$ cat config.mk
export PLATFORM = asap7
export DESIGN_NAME = plb_adc_capture
export DESIGN_NICKNAME = d
export VERILOG_FILES = /design/src/rtl/plb_adc_capture.sv
export SDC_FILE = /design/constraint.sdc
export NUM_CORES = 1
export LEC_CHECK = 0
export BUFFER_PORTS_ARGS = -buffer_cell BUFx2_ASAP7_75t_R
export CAP_MARGIN = 20
export CORE_UTILIZATION = 65
export CORNER = TC
export DETAILED_ROUTE_END_ITERATION = 10
export PLACE_DENSITY = 0.86
export SLEW_MARGIN = 0
export SYNTH_ARGS = -nofsm -noshare
export SYNTH_HDL_FRONTEND = slang
export SYNTH_SLANG_ARGS = --single-unit
$ cat constraint.sdc
# times in ps, capacitances in fF
create_clock -name SPLB_Clk -period 869 [get_ports SPLB_Clk]
set_input_delay 86.9 -clock SPLB_Clk [delete_from_list [all_inputs] [get_ports SPLB_Clk]]
set_output_delay 86.9 -clock SPLB_Clk [all_outputs]
set_load 1 [all_outputs]
$ cat src/rtl/plb_adc_capture.sv
// plb_adc_capture: parallel ADC sample clock generator, capture FSM,
// sample FIFO and single-word read handshake, all in the SPLB_Clk domain.
module plb_adc_capture #(
    parameter int ADC_WIDTH       = 10,
    parameter int FIFO_DEPTH_LOG2 = 4,
    parameter int ADC_LATENCY     = 5
) (
    input  logic                       SPLB_Clk,
    input  logic                       SPLB_Rst_n,
    input  logic [0:ADC_WIDTH-1]       S_ADC_Data,
    input  logic                       S_ADC_OTR,
    output logic                       S_ADC_Clk,
    output logic                       S_ADC_PWRDN,
    input  logic                       Ctrl_En,
    input  logic [0:7]                 Ctrl_ClkDiv,
    input  logic [0:15]                Ctrl_Count,
    input  logic                       Ctrl_Start,
    input  logic                       Ctrl_Stop,
    input  logic                       Ovf_Clr,
    input  logic                       Rd_Req,
    output logic                       Rd_Ack,
    output logic [0:31]                Rd_Data,
    output logic [0:FIFO_DEPTH_LOG2]   Fifo_Level,
    output logic                       Overflow,
    output logic                       Busy,
    output logic                       Done
);

    localparam int L  = FIFO_DEPTH_LOG2;
    localparam int DEPTH = 2 ** L;
    localparam logic [L:0]   FULL_LVL = {1'b1, {L{1'b0}}};
    localparam logic [L:0]   LVL_ONE  = {{L{1'b0}}, 1'b1};
    localparam logic [L-1:0] PTR_ONE  = {{(L-1){1'b0}}, 1'b1};

    typedef enum logic [1:0] {IDLE, FLUSH, CAPTURE, DONE} state_e;

    logic             adc_clk_q, adc_clk_d;
    logic [7:0]       div_cnt_q, div_cnt_d;
    logic [7:0]       div_val;
    logic             pwrdn_q;
    logic             strobe, strobe_q;
    logic [ADC_WIDTH:0] cap_q;

    state_e           state_q, state_d;
    logic [15:0]      disc_q, disc_d;
    logic [15:0]      smp_q, smp_d;
    logic             push_req;

    logic [ADC_WIDTH:0] mem [DEPTH];
    logic [L-1:0]     wr_ptr_q, rd_ptr_q;
    logic [L:0]       level_q, level_d;
    logic             pop, push, drop, full;
    logic             ovf_q, ovf_d;
    logic             rd_ack_q;
    logic [31:0]      rd_data_q, rd_data_d;
    logic [ADC_WIDTH:0] head;

    // Divider: counts down, toggles the ADC clock at zero, strobes on the fall
    always_comb begin
        div_val   = (Ctrl_ClkDiv == 8'd0) ? 8'd1 : Ctrl_ClkDiv;
        adc_clk_d = adc_clk_q;
        div_cnt_d = div_cnt_q;
        strobe    = 1'b0;
        if (!Ctrl_En) begin
            adc_clk_d = 1'b0;
            div_cnt_d = 8'd0;
        end else if (div_cnt_q == 8'd0) begin
            adc_clk_d = ~adc_clk_q;
            div_cnt_d = div_val - 8'd1;
            strobe    = adc_clk_q;
        end else begin
            div_cnt_d = div_cnt_q - 8'd1;
        end
    end

    // Clock generator, power-down and sample capture registers
    always_ff @(posedge SPLB_Clk or negedge SPLB_Rst_n) begin
        if (!SPLB_Rst_n) begin
            adc_clk_q <= 1'b0;
            div_cnt_q <= 8'd0;
            pwrdn_q   <= 1'b1;
            strobe_q  <= 1'b0;
            cap_q     <= '0;
        end else begin
            adc_clk_q <= adc_clk_d;
            div_cnt_q <= div_cnt_d;
            pwrdn_q   <= ~Ctrl_En;
            strobe_q  <= strobe;
            if (strobe) begin
                cap_q <= {S_ADC_OTR, S_ADC_Data};
            end
        end
    end

    // Capture FSM next state; acts on the registered strobe
    always_comb begin
        state_d  = state_q;
        disc_d   = disc_q;
        smp_d    = smp_q;
        push_req = 1'b0;
        unique case (state_q)
            IDLE: begin
                if (Ctrl_Start && Ctrl_En) begin
                    smp_d   = 16'd0;
                    disc_d  = ADC_LATENCY[15:0];
                    state_d = (ADC_LATENCY == 0) ? CAPTURE : FLUSH;
                end
            end
            FLUSH: begin
                if (Ctrl_Stop || !Ctrl_En) begin
                    state_d = DONE;
                end else if (strobe_q) begin
                    disc_d = disc_q - 16'd1;
                    if (disc_d == 16'd0) begin
                        state_d = CAPTURE;
                    end
                end
            end
            CAPTURE: begin
                if (Ctrl_Stop || !Ctrl_En) begin
                    state_d = DONE;
                end else if (strobe_q) begin
                    push_req = 1'b1;
                    smp_d    = smp_q + 16'd1;
                    if (Ctrl_Count != 16'd0 && smp_d == Ctrl_Count) begin
                        state_d = DONE;
                    end
                end
            end
            DONE: state_d = IDLE;
            default: state_d = IDLE;
        endcase
    end

    // Capture FSM state and counters
    always_ff @(posedge SPLB_Clk or negedge SPLB_Rst_n) begin
        if (!SPLB_Rst_n) begin
            state_q <= IDLE;
            disc_q  <= 16'd0;
            smp_q   <= 16'd0;
        end else begin
            state_q <= state_d;
            disc_q  <= disc_d;
            smp_q   <= smp_d;
        end
    end

    // FIFO control: a pop frees the slot a same-cycle push on full needs
    always_comb begin
        full  = (level_q == FULL_LVL);
        pop   = Rd_Req && (level_q != '0);
        push  = push_req && (!full || pop);
        drop  = push_req && full && !pop;
        head  = mem[rd_ptr_q];
        level_d = level_q;
        unique case ({push, pop})
            2'b10:   level_d = level_q + LVL_ONE;
            2'b01:   level_d = level_q - LVL_ONE;
            default: level_d = level_q;
        endcase
        ovf_d = drop ? 1'b1 : (Ovf_Clr ? 1'b0 : ovf_q);
        rd_data_d = '0;
        if (pop) begin
            rd_data_d = {1'b1, head[ADC_WIDTH],
                         {(30 - ADC_WIDTH){1'b0}}, head[ADC_WIDTH-1:0]};
        end
    end

    // FIFO storage, no reset needed on the data array
    always_ff @(posedge SPLB_Clk) begin
        if (push) begin
            mem[wr_ptr_q] <= cap_q;
        end
    end

    // FIFO pointers, level, overflow flag and read response
    always_ff @(posedge SPLB_Clk or negedge SPLB_Rst_n) begin
        if (!SPLB_Rst_n) begin
            wr_ptr_q  <= '0;
            rd_ptr_q  <= '0;
            level_q   <= '0;
            ovf_q     <= 1'b0;
            rd_ack_q  <= 1'b0;
            rd_data_q <= '0;
        end else begin
            if (push) wr_ptr_q <= wr_ptr_q + PTR_ONE;
            if (pop)  rd_ptr_q <= rd_ptr_q + PTR_ONE;
            level_q   <= level_d;
            ovf_q     <= ovf_d;
            rd_ack_q  <= Rd_Req;
            rd_data_q <= rd_data_d;
        end
    end

    assign S_ADC_Clk   = adc_clk_q;
    assign S_ADC_PWRDN = pwrdn_q;
    assign Rd_Ack      = rd_ack_q;
    assign Rd_Data     = rd_data_q;
    assign Fifo_Level  = level_q;
    assign Overflow    = ovf_q;
    assign Busy        = (state_q == FLUSH) || (state_q == CAPTURE);
    assign Done        = (state_q == DONE);

endmodule
Word-level counts from Yosys, hierarchy flattened
Memory sizes are Yosys's and may differ from the RTL's. Index checks and enable logic that the tools add are counted.

Bits of input ports: 42. Bits in registers: 103. Memories kept: 1. Output and inout port bits: 43. Memory bits (writable): 176.

$add $sub $neg: 8. Eq/ne operators: 17. Muxes and demuxes: 32. Reductions and logical operators: 25. Bitwise logic cells: 2.

Memories: mem (depth 16, bits a word 11, rd ports 1, clocked after memory_dff 0, wr ports 1, RTL line 49) `logic [ADC_WIDTH:0] mem [DEPTH];`.

Operators with widths (number): $mux 16 (6); $pmux 16 s2 (2); $mux 32 (1); $mux 8 (3); $add 16x1->16 const B (1); $eq 16x16->1 (1); $logic_not 16->1 (1); $logic_not 8->1 (2); $reduce_bool 16->1 (1); $sub 16x1->16 const B (1); $sub 8x1->8 const B (2); $mux 2 (7); $ne 3x3->1 const B (4); $mux 1 (11); $ne 2x2->1 const B (5); $pmux 5 s2 (1); $add 4x1->4 const B (2); $pmux 2 s4 (1); $reduce_and 4->1 (2); $reduce_bool 2->1 (4); $eq 2x2->1 const B (3); $logic_and 1x1->1 (6); $add 5x1->5 const B (1); $eq 5x5->1 const B (1); other kinds (9) (15).

Depth between registers and ports, before layout
Depth in word-level cells: 7. Gate-level depth with buffers: 12. Depth with buffers taken out: 11.

Worst setup path after synthesis
OpenSTA, ideal clock, no wires.

Path kind: input -> register. Start: input port Ctrl_En. End: register level_q[3], in the netlist Fifo_Level[1]. Stages: 11. Setup slack: 488.4 ps. Required time: 850.1 ps. Arrival time: 361.7 ps. Buffers on the path: 1. Cell sequence: INVx1 -> OR5x1 -> BUFx3 -> AND2x4 -> FAx1 -> INVx1 -> FAx1 -> INVx1 -> AND3x1 -> AO21x1 -> XNOR2x2.

Longest elaborated chain between the ends: 7.

Ends and longest elaborated chain: start: declaration (RTL line 14) `input logic Ctrl_En,`; $logic_not 1->1 * (RTL line 120) `if (Ctrl_Stop || !Ctrl_En) begin`; $logic_or 1x1->1 * (RTL line 120); $mux 1 * (RTL line 120); $mux 1 * (RTL line 101) `unique case (state_q)`; $logic_and 1x1->1 * (RTL line 152) `push = push_req && (!full || pop);`; $eq 2x1->1 / $eq 2x2->1 (equally long branches) (RTL line 156) `unique case ({push, pop})`; $pmux 5 s2 / $reduce_bool 2->1 (equally long branches); end signal: assignment (RTL line 188) `level_q <= level_d;`; end: declaration (RTL line 51) `logic [L:0] level_q, level_d;`.

Every way passes the cells marked *; elsewhere a longest branch is shown, timed or not. A chain may end at the register's enable or synchronous reset.

Final worst setup path
Start: register state_q[1]. End: memory mem[1][9] in the netlist's numbering.

Longest elaborated chain between the ends: 5.

Ends and longest elaborated chain: start: declaration (RTL line 44) `state_e state_q, state_d;`; start signal: assignment (RTL line 142) `state_q <= state_d;`; $eq 2x2->1 (RTL line 101); $mux 1 (RTL line 101); $logic_and 1x1->1 (RTL line 152); $mux 1 (RTL line 171) `if (push) begin`; $mux 1 (implied by the code) (RTL line 172) `mem[wr_ptr_q] <= cap_q;`; end: declaration (RTL line 49).

Every way passes these cells.

==> run metrics <==
TNS Setup=0 ps; total clock buffers created by CTS=31; Switching Fraction=a little over a third; num ports=85; relative slew slack=21.0%; # H-tree levels=1; Overall Global Routing Usage=approximately an eighth; Skew-Pair Late Insertion Delay=105 ps; vias=13.2k; Initial Utilization=66.5%; fin crit share=between 50% and 60%; Place WS=347 ps; die height=19.3 um; Post-CTS Setup Bufs=0; WP data arrival=615 ps; Critical Path RT=965 ps; fillers=1487; post-route ant nets=0; power per cell area=5900 nW/um2; Rows=63; Via density=roughly 7.8; Port Buffers=64; crit path max fanout=33; Pint=0.785 mW; Mean Syn Cell Area=0.133 um2; crit path kind=register to register; largest net degree at the start of global routing=101; Post-synth top flop=DFFHQNx1; Clock power frac=24.5%; fin worst setup slack=between 300 and 400 ps; ys async rst share=between 30% and 40%; leading cell type in the layout, fill and taps excluded=DFFHQNx1; post-CTS sizing=0; static leakage=176 nW; number of DRC markers in iteration 0=roughly 370; DIE WIDTH=slightly below 20 um; GP Congestion=just under 0.6; CTS clock-pin slew for the worst setup and hold paths=16 ps; cell with the largest stage delay on the worst path=AND5x1; Layout Area Growth over Synthesis=6.15%; RSZ-0062 raised after global routing=false; Final nets=1594; average wire per standard cell=between 2 and 2.5 um; final cell count without fillers=~1.7k; worst min path class=input port to register; antenna diode count=0; clock root cell=BUFx4; Synth Cell Area=196 um2; Yosys reg bits=259; post-route clock skew=8.18 ps; fmax=between 1.5 and 2 GHz; Seq pwr share=approximately two fifths; Power, Total=around 1.2 mW; crit path cell chain=INVx2, AND5x1, AND4x1, BUFx3, NAND2x1, OA21x2; layout cell share with drive strength beyond 1=28.5%; Synth cell types=41; most frequent cells in the layout=DFFHQNx1 (176), INVx1 (148), AOI21x1 (141); DRC violations left=0; CTS tree=done; worst slew pin tran=~250 ps; status=finished clean; DR pass1 iterations=4; final WL=approximately 3800 um; crit path launch type=register; Psw=0.440 mW; final hold vios=0; Floorplan Core Area=294 um2; slowest cell delay on critical path=115 ps; Yosys warning total=1; clock buffer depth=3; worst hold slack=5.12 ps; hold_buf cts=3; Final setup viols=0; critical path capture point type=register; Gate power share=35.4%; worst vdd ir=0.00250 V; global-route wire length before repair=6010 um; max_cap viols=0; Slew Viols, Final=0; Tmin final=520 ps; die area=374 um2; CTS sink count=259; register area share after synthesis=42.3%; post-DP HPWL=between 2000 and 3000 um; placed cells=1636; vias in the first global route=12.0k; cell count after synthesis=about 1.5k; grt total ovfl=0
-- cell usage after synthesis (52+ instances only) --
cell,count,area (um2)
OA211x2,93,10.8
AND2x2,83,7.26
AOI21x1,141,16.4
DFFASRHQNx1,83,31.5
DFFHQNx1,176,51.3
NAND2x1,139,12.2
OA21x2,76,7.76
AO21x1,52,4.55
AND3x1,117,10.2
INVx1,148,6.47
BUFx2,121,8.82
OR3x1,54,4.72
-- kinds of logic after synthesis --
| logic type | Yosys count | synth area share, % |
|---|---|---|
| simple gates | 481 | 22.2 |
| compound gates | 396 | 22.6 |
| buf+inv | 284 | 8.52 |
| flops | 259 | 42.3 |
| xor+xnor | 50 | 4.12 |
| fa+ha+maj | 2 | 0.209 |
| other cells | 2 | 0.0447 |
-- per-layer routing --
metal / track usage [%] / wire, um
M7: 0 / 0
M6: 0 / 0
M4: 2.56 / 449
M5: 2.76 / 122
M3: 25.3 / 1870
M2: 29.7 / 1340
-- registers in the layout, indices dropped and copies added, names as in the netlist --
| name | cells |
|---|---|
| rd_ptr_q | 4 |
| wr_ptr_q | 4 |
| Rd_Data | 12 |
| S_ADC_Clk | 1 |
| strobe_q | 1 |
| mem | 176 |
| state_q | 2 |
| Overflow | 1 |
| Fifo_Level | 5 |
| smp_q | 16 |
| S_ADC_PWRDN | 1 |
| div_cnt_q | 8 |
| Rd_Ack | 1 |
| disc_q | 16 |
| cap_q | 11 |
-- final timing paths --
check / to / slack (ps) / from / depth (start not counted)
worst max register to register: mem[1][9] / 349 / state_q[1] / 6
worst max-delay path: mem[1][9] / 349 / state_q[1] / 6
worst min register to register: mem[11][8] / 53 / mem[11][8] / 1
min in group asynchronous: smp_q[12] / 8 / SPLB_Rst_n / 2
max in group asynchronous: S_ADC_PWRDN / 685 / SPLB_Rst_n / 3
worst min-delay path: cap_q[2] / 5 / S_ADC_Data[7] / 2
-- critical path, delay by kind of cell, from the launching register on --
family / cells / cell delay, ps
and+or+nand+nor: 3 / 270
DFF: 1 / 91
buffers and inverters: 2 / 89
AOI/OAI and AO/OA: 1 / 43
-- per-stage QoR --
stage	cell area, um2	utilization [%]
floorplan	200	-
global placement	199	67.6
detailed placement	199	67.6
CTS	207	70.5
global route	208	70.6
finish	208	70.6
-- final cells by class --
| cell class | instances | area [um2] | area share [%] |
|---|---|---|---|
| Clock buffer | 56 | 8.19 | 3.95 |
| Tie cell | 103 | 4.51 | 2.17 |
| Clock inverter | 1 | 0.102 | 0.0492 |
| Sequential cell | 259 | 82.8 | 39.9 |
| Tap cell | 126 | 3.67 | 1.77 |
| Multi-Input combinational cell | 929 | 96.0 | 46.2 |
| Timing Repair Buffer | 77 | 5.77 | 2.78 |
| Inverter | 149 | 6.53 | 3.15 |
-- power by group through the flow --
stage / logic, mW / clock network, mW / registers [mW]
floorplan: 0.447 / 0 / 0.430
global placement: 0.426 / 0 / 0.499
detailed placement: 0.429 / 0 / 0.499
CTS: 0.431 / 0.300 / 0.490
global route: 0.453 / 0.312 / 0.495
finish: 0.434 / 0.300 / 0.492
No activity file was read; power rests on OpenSTA's default activity.
